===== config.mk =====
export PLATFORM = ihp-sg13g2
export DESIGN_NAME = tone_scheduler
export DESIGN_NICKNAME = d
export VERILOG_FILES = /design/src/rtl/tone_scheduler.sv
export SDC_FILE = /design/constraint.sdc
export NUM_CORES = 1
export LEC_CHECK = 0
export BUFFER_PORTS_ARGS = -buffer_cell sg13g2_buf_4
export CAP_MARGIN = 20
export CORE_MARGIN = 17
export CORE_UTILIZATION = 54
export DETAILED_ROUTE_END_ITERATION = 6
export PLACE_DENSITY = 0.73
export RECOVER_POWER = 25
export SLEW_MARGIN = 20
export SYNTH_ARGS = -nofsm -noshare
export SYNTH_HDL_FRONTEND = slang
export SYNTH_SLANG_ARGS = --single-unit

===== constraint.sdc =====
create_clock -name clock -period 2.03 [get_ports clock]
set_clock_uncertainty 0.15 [all_clocks]
set_input_delay 0.1015 -clock clock [delete_from_list [all_inputs] [get_ports clock]]
set_output_delay 0.1015 -clock clock [all_outputs]
set_load 0.05 [all_outputs]

===== src/rtl/tone_scheduler.sv =====
// Note sequencer for the square-wave tone generator: FIFO of (freq, dur) entries, tick prescaler, play FSM.
// Optional inter-note silence is compiled in with `define TONE_SCHED_GAP_EN.
module tone_scheduler #(
  parameter int DEPTH     = 8,
  parameter int TICK_DIV  = 48000,
  parameter int GAP_TICKS = 2
) (
  input  logic                     clock,
  input  logic                     reset_n,
  input  logic                     wr_valid,
  output logic                     wr_ready,
  input  logic [31:0]              wr_freq,
  input  logic [15:0]              wr_dur,
  input  logic                     flush,
  output logic [31:0]              out_freq,
  output logic                     gen_en,
  output logic                     busy,
  output logic                     note_done,
  output logic [$clog2(DEPTH):0]   level
);

  localparam int AW = $clog2(DEPTH);
  localparam int TW = (TICK_DIV > 1) ? $clog2(TICK_DIV) : 1;
  localparam logic [TW-1:0] TICK_LAST = TW'(TICK_DIV - 1);
  localparam logic [TW-1:0] TICK_PEN  = (TICK_DIV >= 2) ? TW'(TICK_DIV - 2) : '0;

`ifdef TONE_SCHED_GAP_EN
  localparam bit GAP_ON = (GAP_TICKS > 0);
  localparam logic [15:0] GAP_LOAD = 16'(GAP_TICKS - 1);
`else
  localparam bit GAP_ON = 1'b0 & (GAP_TICKS > 0);
`endif

  typedef enum logic [1:0] {
    IDLE,
    PLAY
`ifdef TONE_SCHED_GAP_EN
    , GAP
`endif
  } state_t;

  state_t        state;
  logic [31:0]   freq_mem [DEPTH];
  logic [15:0]   dur_mem  [DEPTH];
  logic [AW:0]   wr_ptr;
  logic [AW:0]   rd_ptr;
  logic [TW-1:0] tick_cnt;
  logic [15:0]   dur_cnt;
`ifdef TONE_SCHED_GAP_EN
  logic [15:0]   gap_cnt;
  logic          gap_end;
`endif

  logic        full;
  logic        empty;
  logic        push;
  logic        pop;
  logic        note_end;
  logic        seq_free;
  logic        go_gap;
  logic [31:0] head_freq;
  logic [15:0] head_dur;

  assign full      = (wr_ptr[AW] != rd_ptr[AW]) && (wr_ptr[AW-1:0] == rd_ptr[AW-1:0]);
  assign empty     = (wr_ptr == rd_ptr);
  assign level     = wr_ptr - rd_ptr;
  assign wr_ready  = !full && !flush;
  assign push      = wr_valid && wr_ready;
  assign head_freq = freq_mem[rd_ptr[AW-1:0]];
  assign head_dur  = dur_mem[rd_ptr[AW-1:0]];

  assign note_end = (state == PLAY) && (tick_cnt == TICK_LAST) && (dur_cnt == '0);
  assign go_gap   = note_end && GAP_ON;
`ifdef TONE_SCHED_GAP_EN
  assign gap_end  = (state == GAP) && (tick_cnt == TICK_LAST) && (gap_cnt == '0);
  assign seq_free = (state == IDLE) || (note_end && !GAP_ON) || gap_end;
`else
  assign seq_free = (state == IDLE) || note_end;
`endif
  // The sequencer may only take a new entry when idle or on the final cycle of a note/gap.
  assign pop = seq_free && !empty && !flush;

  always_ff @(posedge clock) begin
    if (push) begin
      freq_mem[wr_ptr[AW-1:0]] <= wr_freq;
      dur_mem[wr_ptr[AW-1:0]]  <= wr_dur;
    end
  end

  always_ff @(posedge clock or negedge reset_n) begin
    if (!reset_n) begin
      wr_ptr <= '0;
    end else if (flush) begin
      wr_ptr <= '0;
    end else if (push) begin
      wr_ptr <= wr_ptr + 1'b1;
    end
  end

  // note_done is registered, so it is raised on the edge that enters the last cycle of a note.
  always_ff @(posedge clock or negedge reset_n) begin
    if (!reset_n) begin
      state     <= IDLE;
      rd_ptr    <= '0;
      tick_cnt  <= '0;
      dur_cnt   <= '0;
`ifdef TONE_SCHED_GAP_EN
      gap_cnt   <= '0;
`endif
      out_freq  <= '0;
      gen_en    <= 1'b0;
      busy      <= 1'b0;
      note_done <= 1'b0;
    end else if (flush) begin
      state     <= IDLE;
      rd_ptr    <= '0;
      tick_cnt  <= '0;
      dur_cnt   <= '0;
      out_freq  <= '0;
      gen_en    <= 1'b0;
      busy      <= 1'b0;
      note_done <= 1'b0;
    end else begin
      note_done <= 1'b0;
      if (pop) begin
        state     <= PLAY;
        rd_ptr    <= rd_ptr + 1'b1;
        tick_cnt  <= '0;
        dur_cnt   <= (head_dur == '0) ? '0 : head_dur - 16'd1;
        out_freq  <= head_freq;
        gen_en    <= (head_freq != '0);
        busy      <= 1'b1;
        note_done <= (TICK_DIV == 1) && (head_dur <= 16'd1);
      end else if (seq_free) begin
        state    <= IDLE;
        tick_cnt <= '0;
        out_freq <= '0;
        gen_en   <= 1'b0;
        busy     <= 1'b0;
      end else if (go_gap) begin
`ifdef TONE_SCHED_GAP_EN
        state    <= GAP;
        tick_cnt <= '0;
        gap_cnt  <= GAP_LOAD;
        out_freq <= '0;
        gen_en   <= 1'b0;
        busy     <= 1'b1;
`endif
      end else if (state == PLAY) begin
        if (tick_cnt == TICK_LAST) begin
          tick_cnt  <= '0;
          dur_cnt   <= dur_cnt - 16'd1;
          note_done <= (TICK_DIV == 1) && (dur_cnt == 16'd1);
        end else begin
          tick_cnt  <= tick_cnt + 1'b1;
          note_done <= (tick_cnt == TICK_PEN) && (dur_cnt == '0);
        end
      end
`ifdef TONE_SCHED_GAP_EN
      else if (state == GAP) begin
        if (tick_cnt == TICK_LAST) begin
          tick_cnt <= '0;
          gap_cnt  <= gap_cnt - 16'd1;
        end else begin
          tick_cnt <= tick_cnt + 1'b1;
        end
      end
`endif
    end
  end

endmodule

# ---- Yosys cells after proc, flatten, opt, wreduce, memory -nomap -nowiden
# Memories as Yosys holds them, arrays and structs flattened.
# Cells that the tools add are included.
# W data, S select, Z words.
dict set report word_totals {
  ff_bits 77
  ram_bits 384
  in_bits 52
  memories 2
}
dict set report op_classes {
  add_sub_neg 6
  eq_ne 7
  mux 33
  reduce_logical 23
}
# name depth width read_ports rd_clocked_by_memory_dff write_ports line
set mem_list {}
lappend mem_list {freq_mem 8 32 1 0 1 43} ;# logic [31:0] freq_mem [DEPTH];
lappend mem_list {dur_mem 8 16 1 0 1 44} ;# logic [15:0] dur_mem [DEPTH];
# operator count
set op_table {}
lappend op_table {{$mux W16} 11}
lappend op_table {{$mux W32} 3}
lappend op_table {{$eq A16 B16 Y1 const B} 2}
lappend op_table {{$logic_not A16 Y1} 2}
lappend op_table {{$reduce_bool A32 Y1} 1}
lappend op_table {{$sub A16 B1 Y16 const B} 2}
lappend op_table {{$add A16 B1 Y16 const B} 1}
lappend op_table {{$mux W4} 4}
lappend op_table {{$mux W1} 12}
lappend op_table {{$reduce_bool A3 Y1} 3}
lappend op_table {{$add A4 B1 Y4 const B} 2}
lappend op_table {{$logic_and A1 B1 Y1} 8}
lappend op_table {{$mux W2} 3}
lappend op_table {{$eq A4 B4 Y1} 1}
lappend op_table {{$reduce_bool A2 Y1} 2}
lappend op_table {{$reduce_bool A4 Y1} 1}
lappend op_table {{$sub A4 B4 Y4} 1}
lappend op_table {{$eq A3 B3 Y1} 1}
lappend op_table {{$logic_not A1 Y1} 3}
lappend op_table {{$ne A3 B3 Y1 const B} 1}
lappend op_table {{$reduce_and A3 Y1} 1}
lappend op_table {{$eq A2 B1 Y1 const B} 1}
lappend op_table {{$logic_not A2 Y1} 1}
lappend op_table {{$logic_or A1 B1 Y1} 1}
lappend op_table {{$ne A1 B1 Y1} 1}

# ---- Depth between registers and ports, before layout
# Gate-level depths: netlist of run 1.
dict set report logic_depth {
  depth_word 8
  mapped_depth 13
  mapped_depth_nobuf 7
}

# ---- Worst setup path after synthesis of run 1
# Ideal clock, no wire load.
dict set report synth_timing {
  path_type {register to register}
  from {register wr_ptr[0]}
  to {memory dur_mem[2][0]}
  t_arrival_ns 1.856
  t_required_ns 1.762
  slack_ns -0.094
  stages_incl_launch_ff 14
  synth_period_minus_slack_ns 2.124
  cell_sequence {dfrbpq_1 -> buf_8 -> xor2_1 -> nor3_2 -> a21oi_2 -> and2_1 -> buf_8 -> and2_1 -> buf_2 -> nand3_1 -> buf_4 -> buf_8 -> buf_8 -> mux2_1}
}
dict set report synth_via {
  elab_chain_len 7
}
# item line
set synth_rtl {}
lappend synth_rtl {{start, declared} 45} ;# logic [AW:0] wr_ptr;
lappend synth_rtl {{start signal, assigned} 96} ;# wr_ptr <= wr_ptr + 1'b1;
lappend synth_rtl {{$eq A3 B3 Y1} 64} ;# assign full = (wr_ptr[AW] != rd_ptr[AW]) && (wr_ptr[AW-1:0] == rd_ptr[AW-1:0]);
lappend synth_rtl {{$logic_and A1 B1 Y1} 64}
lappend synth_rtl {{$logic_not A1 Y1} 67} ;# assign wr_ready = !full && !flush;
lappend synth_rtl {{$logic_and A1 B1 Y1} 67}
lappend synth_rtl {{net wr_ready} 11} ;# output logic wr_ready,
lappend synth_rtl {{$logic_and A1 B1 Y1} 68} ;# assign push = wr_valid && wr_ready;
lappend synth_rtl {{$mux W1} 84} ;# if (push) begin
lappend synth_rtl {{$mux W1 (implied by the code)} 86} ;# dur_mem[wr_ptr[AW-1:0]] <= wr_dur;
lappend synth_rtl {{end, declared} 44}
# The timed path passes the listed nets, and every way through them passes these cells.

# ---- Final worst setup path of run 1
dict set report layout_timing {
  from {register rd_ptr[0]}
  to {register dur_cnt[13]}
}
dict set report layout_via {
  elab_chain_len 6
}
# item line
set layout_rtl {}
lappend layout_rtl {{start, declared} 46} ;# logic [AW:0] rd_ptr;
lappend layout_rtl {{start signal, assigned} 127} ;# rd_ptr <= rd_ptr + 1'b1;
lappend layout_rtl {{branches (longest 6 deep; another with $mem_v2 Z8 W16)} -}
lappend layout_rtl {{end signal, assigned} 129} ;# dur_cnt <= (head_dur == '0) ? '0 : head_dur - 16'd1;
lappend layout_rtl {{end signal, assigned} 152} ;# dur_cnt <= dur_cnt - 16'd1;
lappend layout_rtl {{end, declared} 48} ;# logic [15:0] dur_cnt;
# Parallel ways; which one is timed is not known.
# A chain may end at the register's enable or synchronous reset.

==> results.py, run 1 <==
metrics = {
    "floorplan": {
        "core_area_um2": 72780,
        "dieArea_um2": 93420,
        "initial_core_util": 0.5475,
        "ios": 92,
        "die_x_um": 305.6,
        "die_h_um": 305.6,
        "fp-row-count": 71,
        "tap_cells": 0,
    },
    "timing": {
        "drv_fanout": 1,
        "setup_viol": 0,
        "holdWs_ps": 95.48,
        "tightestPinTransition_ps": 301.1,
        "slew_headroom": 0.8799,
        "rsz0062_at_grt": "yes",
        "hold_violations": 0,
        "final.period_utilization": 0.9588,
        "slew_violations": 0,
        "fmax_mhz": 513.8,
        "fin_crit_ps": 1946,
    },
    "layout": {
        "final_core_util": 0.6562,
        "diodes": 0,
        "fin_nets": 2172,
        "final_area_um2": 47760,
        "area_growth_pct": 19.86,
        "fillCellCount": 3156,
        "layout_commonest_cell": "dfrbpq_1",
        "drive_gt1_frac": 0.1346,
        "final_cell_mix": "dfrbpq_1, mux2_1, tiehi, buf_1, mux4_1",
    },
    "route": {
        "routedWlPerCell_um": 31.80,
        "metal3_length_mm": 30.26,
        "drtPass1Iterations": 4,
        "ant_nets": 0,
        "dr_wl_metal4_um": 695,
        "first_iter_violations": 464,
        "top_layer_used": "Metal4",
        "drc_errors": 0,
        "routed_wl_mm": 67.59,
        "vias": 12830,
        "route.layer.metal2.wl_mm": 36.63,
        "drt-vias-per-instance": 6.040,
    },
    "worst_setup_path": {
        "crit_required_ps": 2170,
        "cp-end-kind": "flip-flop",
        "worstPathMaxFanout": 8,
        "startpoint": "rd_ptr[0]",
        "critPathKind": "reg -> reg",
        "start_kind": "flip-flop",
        "crit_arrival_ps": 2090,
        "timing.rr.start": "rd_ptr[0]",
    },
    "synthesis": {
        "synth.yosys.seq_area_share": 0.5643,
        "syn_area_per_cell_um2": 26.37,
        "synth-seq-cells": 459,
        "ys.flop_type": "dfrbpq_1",
        "ys_warn_count": 1,
        "synth_cell_types": 39,
        "syn_inst": 1511,
        "netlist_area_um2": 39850,
    },
    "place": {
        "place_area_um2": 43300,
        "io_buffers": 91,
        "gp_congestion": 0.4763,
        "dpl.hpwl_mm": 49.25,
    },
    "clocking": {
        "cts_tree": "done",
        "cts.sinks": 459,
        "htreeDepth": 4,
        "cts_buffer_depth": 3,
        "clkTransAtPathRegs_ps": 20,
        "cts-root-buf": "buf_8",
        "cts_made_buffers": 75,
        "insertion_delay_ps": 410,
    },
    "grt": {
        "grt_overflow": 0,
        "grt_max_degree": 17,
        "grt_first_pass_wirelength_mm": 103.6,
        "antenna_found_initial": 0,
        "grt_use_total": 0.09411,
        "grt_pass1_vias": 14080,
    },
    "worst_hold_path": {
        "min_path_type": "in -> reg",
        "hold_path.startpoint": "flush",
    },
    "pwr": {
        "p_per_area_nw_per_um2": 599.0,
        "leakage_nw": 1946,
        "p_int_w": 0.02277,
        "combPwrFrac": 0.186,
        "p_switching_w": 0.005835,
        "ir_drop_mv": 9.347,
        "swShare": 0.2039,
        "pwr-share-clk": 0.302,
        "seq_power_share": 0.512,
    },
    "flow_run": {
        "max_cap_viol_count": 0,
    },
    "outcome": {
        "status": "finished, violations left",
        "violations": "fanout limit",
    },
}
-- stage by stage --
step	power, W	TNS [ps]	cells	setup WS, ps
6_report	0.02861	0	2125	83.54
5_1_grt	0.02949	-17.53	2125	-8.939
4_1_cts	0.02880	0	2121	10.38
3_5_place_dp	0.02007	-420.4	1986	-79.01
3_3_place_gp	0.01997	-85.31	1986	-85.31
2_1_floorplan	0.01882	-8946	1894	-69.21
-- sequential cells by signal, summed over array words and instances (netlist names) --
| name | count |
|---|---|
| freq_mem | 256 |
| dur_mem | 128 |
| out_freq | 32 |
| dur_cnt | 16 |
| tick_cnt | 16 |
| rd_ptr | 4 |
| wr_ptr | 4 |
| busy | 1 |
| gen_en | 1 |
| note_done | 1 |
-- critical path, stage by stage (launching register included) --
cell      delay, ps
dfrbpq_2        210
buf_8           110
buf_8           100
buf_8            80
mux2_1          150
mux4_1          220
or4_1           210
or4_1           240
or2_1           120
xnor2_1         110
a21o_1          130
-- layer usage --
metal | track usage | vias up
Metal1 | - | 6712
Metal2 | 0.2289 | 6001
Metal3 | 0.1542 | 121
Metal4 | 0.0005452 | 0
Metal5 | 0 | -
-- final cells by class --
| class | instances | area (µm²) | area share |
|---|---|---|---|
| inverter | 50 | 288.5 | 0.006040 |
| clock buffer | 82 | 3698 | 0.07742 |
| timing repair buffer | 325 | 3798 | 0.07951 |
| tie | 384 | 2787 | 0.05835 |
| multi-input combinational | 825 | 14700 | 0.3079 |
| sequential | 459 | 22490 | 0.4708 |
-- synth_stat cells, types with 12 or more instances --
library cell  number  area share
buf_4             33       0.012
nand3_1           16      0.0036
inv_1             41      0.0056
nor2_1            40      0.0073
dfrbpq_1         459        0.56
mux4_1            93       0.089
a22oi_1           41       0.011
a21oi_1           20      0.0046
buf_2             28      0.0064
xnor2_1           19      0.0069
nor3_1            12      0.0027
nand2_1           23      0.0042
mux2_1           441        0.20
buf_8             38       0.022
buf_1             70       0.013
xor2_1            21      0.0076
o21ai_1           13      0.0030
nor4_1            13      0.0036
-- worst paths after layout --
check                                to  slack, ps  cells past startpoint
min                          dur_cnt[1]        100                      3
min reg2reg                 out_freq[8]        160                      2
min in group asynchronous  tick_cnt[12]        260                      2
max in group asynchronous    dur_cnt[5]        690                      5
max reg2reg                 dur_cnt[13]         80                     10
max                         dur_cnt[13]         80                     10
-- power by group through the flow --
stage               Combinational (W)  Clock, W  Sequential [W]
floorplan                     0.00395         0          0.0149
global placement              0.00525         0          0.0147
detailed placement            0.00532         0          0.0148
CTS                           0.00544   0.00869          0.0147
global route                  0.00571   0.00902          0.0148
finish                        0.00533   0.00864          0.0146
-- repair_timing --
action,CTS,global route
hold buffers,51,0
setup buffers,2,4
gates resized for setup,4,34
endpoints found under the hold margin,413,0
endpoints found under the setup margin,63,266
pin swaps,1,4
-- kinds of logic after synthesis --
logic type             after synthesis  share of synthesized area
other                                1                  0.0001821
multiplexers                       535                     0.2902
buffers and inverters              226                    0.06885
XOR/XNOR                            40                    0.01457
AND/OR/NAND/NOR                    170                    0.04112
AO/OA/AOI/OAI                       80                    0.02073
flip-flops                         459                     0.5643
(Power assumes the default switching activity.)
==> run 2: changes to the inputs <==
--- a/config.mk
+++ b/config.mk
@@ -5,12 +5,13 @@
 export SDC_FILE = /design/constraint.sdc
 export NUM_CORES = 1
 export LEC_CHECK = 0
+export ABC_AREA = 1
 export BUFFER_PORTS_ARGS = -buffer_cell sg13g2_buf_4
 export CAP_MARGIN = 20
 export CORE_MARGIN = 17
 export CORE_UTILIZATION = 54
 export DETAILED_ROUTE_END_ITERATION = 6
-export PLACE_DENSITY = 0.73
+export PLACE_DENSITY = 0.74
 export RECOVER_POWER = 25
 export SLEW_MARGIN = 20
 export SYNTH_ARGS = -nofsm -noshare
==> run 2 against run 1 <==
The run ends with fanout limit, setup timing unresolved. Total power is 2.4% higher. Highest routed layer is now Metal5. Clock power hardly changed. Utilization is 6.4 points higher. Non-clock buffer count is 301 higher.
==> results.py, run 2 <==
metrics = {
    "synthesis": {
        "netlist_area_um2": 39240,
        "synth_top_area_frac": 0.5731,
        "syn_inst": 2348,
        "syn_area_per_cell_um2": 16.71,
        "ys_warn_count": 1,
        "synth_cell_types": 39,
        "yosys-top-cells-area": "dfrbpq_1, o21ai_1, nand2_1",
        "netlist_top_cells_count": "nand2_1, o21ai_1, dfrbpq_1",
        "synth_top_area_cell": "dfrbpq_1",
        "synth-seq-cells": 459,
        "synth.most_common_cell": "nand2_1",
        "synth.yosys.seq_area_share": 0.5731,
        "ys.flop_type": "dfrbpq_1",
    },
    "grt": {
        "grt_pass1_vias": 19270,
        "grt_overflow": 0,
        "grt_first_pass_wirelength_mm": 133.3,
        "antenna_found_initial": 0,
        "grt_max_degree": 17,
        "grt_use_total": 0.1197,
    },
    "route": {
        "dr_wl_metal4_mm": 4.270,
        "metal3_length_mm": 35.13,
        "first_iter_violations": 1313,
        "vias": 19290,
        "route.layer.metal2.wl_mm": 46.59,
        "routedWlPerCell_um": 26.40,
        "drt-vias-per-instance": 5.918,
        "drc_errors": 0,
        "ant_nets": 0,
        "routed_wl_mm": 86.04,
        "drtPass1Iterations": 5,
    },
    "floorplan": {
        "ios": 92,
        "dieArea_um2": 92150,
        "die_x_um": 303.6,
        "core_area_um2": 71250,
        "initial_core_util": 0.5507,
        "die_h_um": 303.6,
        "tap_cells": 0,
        "fp-row-count": 70,
    },
    "place": {
        "dp.cells": 3037,
        "pre_cts_slack_ps": -521.8,
        "io_buffers": 91,
        "place_area_um2": 45330,
        "dpl.hpwl_mm": 61.64,
        "gp_congestion": 0.4787,
    },
    "layout": {
        "final_area_um2": 51350,
        "layout_commonest_cell": "o21ai_1",
        "drive_gt1_frac": 0.1473,
        "diodes": 0,
        "fin_cells": 3259,
        "fin_nets": 3306,
        "area_growth_pct": 30.85,
        "largest_reg_flops": 256,
        "final_cell_mix": "o21ai_1, dfrbpq_1, nand2_1, tiehi, buf_1",
    },
    "timing": {
        "worst_slack_ps": -329.8,
        "rsz0062_at_grt": "yes",
        "tns_ps": -24940,
        "hold_violations": 0,
        "tightestPinTransition_ps": 282.0,
        "slew_headroom": 0.8875,
        "fmax_mhz": 423.8,
        "slew_violations": 0,
        "fin_crit_ps": 2360,
        "setup_viol": 276,
        "holdWs_ps": 131.5,
        "drv_fanout": 1,
        "final.period_utilization": 1.162,
    },
    "pwr": {
        "combPwrFrac": 0.215,
        "p_per_area_nw_per_um2": 570.6,
        "swShare": 0.2335,
        "seq_power_share": 0.491,
        "pwr-share-clk": 0.294,
        "leakage_nw": 1638,
        "ir_drop_mv": 20.41,
        "p_int_w": 0.02245,
        "p_switching_w": 0.006841,
    },
    "worst_setup_path": {
        "worstPathMaxFanout": 6,
        "critPathKind": "reg -> reg",
        "path_cells": "buf_2 > nand2_2 > buf_2 > buf_1 > o21ai_1 > nor3_2 > nor2_2 > nor3_2 > nand4_1 > buf_2 > nor3_2 > nand3_1 > nor3_2 > nand4_1 > buf_2 > buf_4 > nand3_1 > a21oi_2",
        "crit_buf_inv": 6,
        "critPathTopFamily": "simple AND/OR/NAND/NOR gates",
        "crit_required_ps": 2160,
        "cp_slowest_stage_delay_ps": 260,
        "cp_slowest_cell": "dfrbpq_2",
        "cp-end-kind": "flip-flop",
        "start_kind": "flip-flop",
        "crit_arrival_ps": 2490,
    },
    "clocking": {
        "cts-root-buf": "buf_8",
        "cts_tree": "done",
        "htreeDepth": 4,
        "clkTransAtPathRegs_ps": 20,
        "insertion_delay_ps": 400,
        "cts_buffer_depth": 3,
        "cts.sinks": 459,
        "cts_made_buffers": 75,
    },
    "worst_hold_path": {
        "min_path_type": "reg -> reg",
    },
    "flow_run": {
        "max_cap_viol_count": 0,
    },
    "outcome": {
        "status": "finished, violations left",
        "violations": "fanout limit, setup timing",
    },
}
==> run 2: logic make-up (layout without fill, tap and decap cells) <==
kind of cell    count (synthesis)  count (layout)  share of synthesized area
compound gates                656             656                     0.1634
xor+xnor                       31              31                    0.01147
buf+inv                       320             848                    0.06751
flops                         459             459                     0.5731
mux                             9               9                   0.004162
other cells                     1             384                  0.0001850
simple gates                  872             872                     0.1802
==> run 2: path summary, 6_finish.rpt <==
path	start	to	slack, ps	depth (start not counted)
worst max-delay path	rd_ptr[1]	dur_cnt[12]	-330	18
worst min-delay path	tick_cnt[0]	tick_cnt[0]	130	1
worst max register to register	rd_ptr[1]	dur_cnt[12]	-330	18
worst min register to register	tick_cnt[0]	tick_cnt[0]	130	1
max in group asynchronous	reset_n	out_freq[29]	740	5
min in group asynchronous	reset_n	tick_cnt[11]	160	2
==> run 2: metal layers <==
metal | global-route usage | part of all wire
Metal2 | 0.3093 | 0.54
Metal3 | 0.1784 | 0.41
Metal4 | 0.005198 | 0.050
Metal5 | 0 | 0.00059
==> run 2: area by class of cell <==
type / count / area (µm²)
Clock buffer: 82 / 3698
Inverter: 140 / 883.6
Fill cell: 3120 / 19900
Tie cell: 384 / 2787
Multi-Input combinational cell: 1568 / 14380
Sequential cell: 459 / 22490
Timing Repair Buffer: 626 / 7109
==> run 2: through the flow <==
step | total power (W) | util
2_1_floorplan | 0.01800 | -
3_3_place_gp | 0.01961 | 0.6362
3_5_place_dp | 0.01978 | 0.6362
4_1_cts | 0.02885 | 0.7107
5_1_grt | 0.03033 | 0.7207
6_report | 0.02930 | 0.7207
==> run 2: power by group through the flow <==
stage	registers, W	logic (W)	clock network (W)
2_1_floorplan	0.0146	0.00340	0
3_3_place_gp	0.0144	0.00521	0
3_5_place_dp	0.0144	0.00534	0
4_1_cts	0.0144	0.00584	0.00864
5_1_grt	0.0145	0.00689	0.00897
6_report	0.0144	0.00631	0.00861
==> run 2: timing repair <==
action,in CTS,in global routing
setup endpoints to repair,435,421
pin swaps,25,32
hold endpoints to repair,415,0
cloned,0,0
hold buffers,51,0
setup buffers,65,33
gates resized for setup,63,69
==> run 3: changes to the inputs <==
--- a/config.mk
+++ b/config.mk
@@ -9,9 +9,9 @@
 export BUFFER_PORTS_ARGS = -buffer_cell sg13g2_buf_4
 export CAP_MARGIN = 20
 export CORE_MARGIN = 17
-export CORE_UTILIZATION = 54
+export CORE_UTILIZATION = 55
 export DETAILED_ROUTE_END_ITERATION = 6
-export PLACE_DENSITY = 0.74
+export PLACE_DENSITY = 0.75
 export RECOVER_POWER = 25
 export SLEW_MARGIN = 20
 export SYNTH_ARGS = -nofsm -noshare
==> run 3 against run 2 <==
The run still ends with fanout limit, setup timing unresolved. Via count rose by 0.81%. First-iteration DRC count fell by 10%. Count of clock-buffer cells in the layout did not move. Critical path type unchanged. Die area fell by 1.6%. Worst hold slack improved by 2.8 ps. Sequential power barely moved. Clock power barely moved. Combinational power rose by 3%. Non-clock buffer count rose by 17. Final area rose by 2.2%. Critical endpoint is now gen_en.
==> results.py, run 3 (synthesis results as in run 2) <==
metrics = {
    "worst_setup_path": {
        "cp_slowest_cell": "dfrbpq_2",
        "cp_slowest_stage_delay_ps": 260,
        "crit_required_ps": 2160,
        "crit_arrival_ps": 2350,
        "start_kind": "flip-flop",
        "crit_buf_inv": 5,
        "timing.rr.start": "rd_ptr[1]",
        "worstPathMaxFanout": 8,
        "critPathTopFamily": "simple AND/OR/NAND/NOR gates",
        "r2r-end": "gen_en",
        "cp-end-kind": "flip-flop",
        "path_cells": "nand2_2 > inv_8 > buf_8 > buf_8 > a221oi_1 > a22oi_1 > buf_1 > nor2_2 > nand3_1 > nor4_2 > buf_2 > nand4_1 > o21ai_1 > o21ai_1",
        "worstRegToRegCells": 14,
        "rrSetupSlack_ps": -190,
        "critPathKind": "reg -> reg",
    },
    "clocking": {
        "cts.sinks": 459,
        "clkTransAtPathRegs_ps": 20,
        "cts_tree": "done",
        "htreeDepth": 4,
        "insertion_delay_ps": 410,
        "cts_made_buffers": 75,
        "cts_buffer_depth": 3,
        "cts-root-buf": "buf_8",
    },
    "floorplan": {
        "fp-row-count": 70,
        "core_area_um2": 70490,
        "die_x_um": 301.1,
        "ios": 92,
        "dieArea_um2": 90660,
        "die_h_um": 301.1,
        "initial_core_util": 0.5567,
        "tap_cells": 0,
    },
    "place": {
        "pre_cts_slack_ps": -270.5,
        "dpl.hpwl_mm": 61.76,
        "io_buffers": 91,
        "gp_congestion": 0.4729,
    },
    "worst_hold_path": {
        "whs_path_depth": 2,
        "holdPathEnd": "freq_mem[0][4]",
        "hold_path.startpoint": "freq_mem[0][4]",
        "min_path_type": "reg -> reg",
    },
    "route": {
        "vias": 19440,
        "metal3_length_mm": 35.23,
        "first_iter_violations": 1182,
        "route.layer.metal2.wl_mm": 46.41,
        "routed_wl_mm": 86.79,
        "dr_wl_metal4_mm": 5.083,
        "drtPass1Iterations": 5,
        "ant_nets": 0,
        "drt-vias-per-instance": 5.935,
        "drc_errors": 0,
        "routedWlPerCell_um": 26.49,
    },
    "layout": {
        "largest_reg_flops": 256,
        "multi_input_area_um2": 14520,
        "final_cell_mix": "o21ai_1, dfrbpq_1, nand2_1, tiehi, buf_1",
        "area_growth_pct": 33.79,
        "ff_latch_area_um2": 22490,
        "fin_nets": 3323,
        "diodes": 0,
        "fillCellCount": 2864,
        "layout_commonest_cell": "o21ai_1",
        "drive_gt1_frac": 0.1606,
    },
    "grt": {
        "grt_pass1_vias": 19220,
        "grt_util_metal3": 0.1817,
        "grt_max_degree": 17,
        "metal2_usage": 0.3030,
        "gr-usage-metal4": 0.004828,
        "grt.busiest_layer": "Metal2",
        "grt_use_total": 0.1193,
        "grt_first_pass_wirelength_mm": 130.1,
        "antenna_found_initial": 0,
        "grt_overflow": 0,
    },
    "timing": {
        "hold_violations": 0,
        "slew_headroom": 0.8687,
        "worst_slack_ps": -188.6,
        "final.period_utilization": 1.093,
        "fmax_mhz": 450.7,
        "tightestPinTransition_ps": 329.1,
        "fin_crit_ps": 2219,
        "drv_fanout": 1,
        "rsz0062_at_grt": "yes",
        "tns_ps": -3949,
        "setup_viol": 58,
        "slew_violations": 0,
    },
    "pwr": {
        "p_per_area_nw_per_um2": 561.8,
        "pwr-share-clk": 0.293,
        "p_switching_w": 0.006961,
        "fin_total_pwr_w": 0.02950,
        "seq_power_share": 0.487,
        "leakage_nw": 1573,
        "p_int_w": 0.02253,
        "swShare": 0.2360,
        "ir_drop_mv": 24.24,
        "combPwrFrac": 0.220,
    },
    "outcome": {
        "violations": "fanout limit, setup timing",
        "status": "finished, violations left",
    },
    "flow_run": {
        "max_cap_viol_count": 0,
    },
}
[run 3: worst max path at each step]
stage / startpoint / end / slack [ps] / cells past startpoint
floorplan: rd_ptr[0] / freq_mem[3][10] / -230 / 16
global placement: rd_ptr[0] / gen_en / -210 / 14
detailed placement: rd_ptr[0] / gen_en / -270 / 14
CTS: rd_ptr[1] / dur_cnt[6] / -100 / 15
global route: dur_cnt[1] / dur_cnt[4] / -300 / 23
finish: rd_ptr[1] / gen_en / -190 / 14
[run 3: what timing repair did]
action | CTS | global route
endpoints found under the hold margin | 408 | 0
resized for setup | 72 | 235
endpoints found under the setup margin | 403 | 371
hold buffers | 52 | 0
setup buffers | 56 | 39
pin swaps | 41 | 24
[run 3: final cells by class]
cell class / instances / share of cell area
timing repair buffer: 643 / 0.1546
inverter: 140 / 0.01687
clock buffer: 82 / 0.07044
multi-input combinational: 1568 / 0.2766
sequential: 459 / 0.4284
tie: 384 / 0.05309
[run 3: tightest hold or removal path, stage by stage, from the launching register on]
cell and delay, ps:
dfrbpq_1 170, nand2_1 40, o21ai_1 40
[run 3: stage by stage]
step	instances	cell area, µm²	hold WS, ps	utilization
4_1_cts	3247	50960	104.4	0.7229
6_report	3276	52500	134.3	0.7448
3_3_place_gp	3059	45580	118.2	0.6466
3_5_place_dp	3059	45580	125.4	0.6466
5_1_grt	3276	52500	115.2	0.7448
2_1_floorplan	2731	43700	48.51	-
[run 3: layer usage]
metal	share of wire	vias up
Metal1	-	9723
Metal2	0.53	9017
Metal3	0.41	695
Metal4	0.059	7
Metal5	0.00069	-
[run 3: power by group through the flow]
stage | registers (W) | clock network [W] | logic (W)
after detailed placement | 0.0145 | 0 | 0.00550
after CTS | 0.0144 | 0.00864 | 0.00595
after global placement | 0.0144 | 0 | 0.00537
after floorplan | 0.0146 | 0 | 0.00340
after global routing | 0.0145 | 0.00898 | 0.00705
final | 0.0144 | 0.00864 | 0.00648
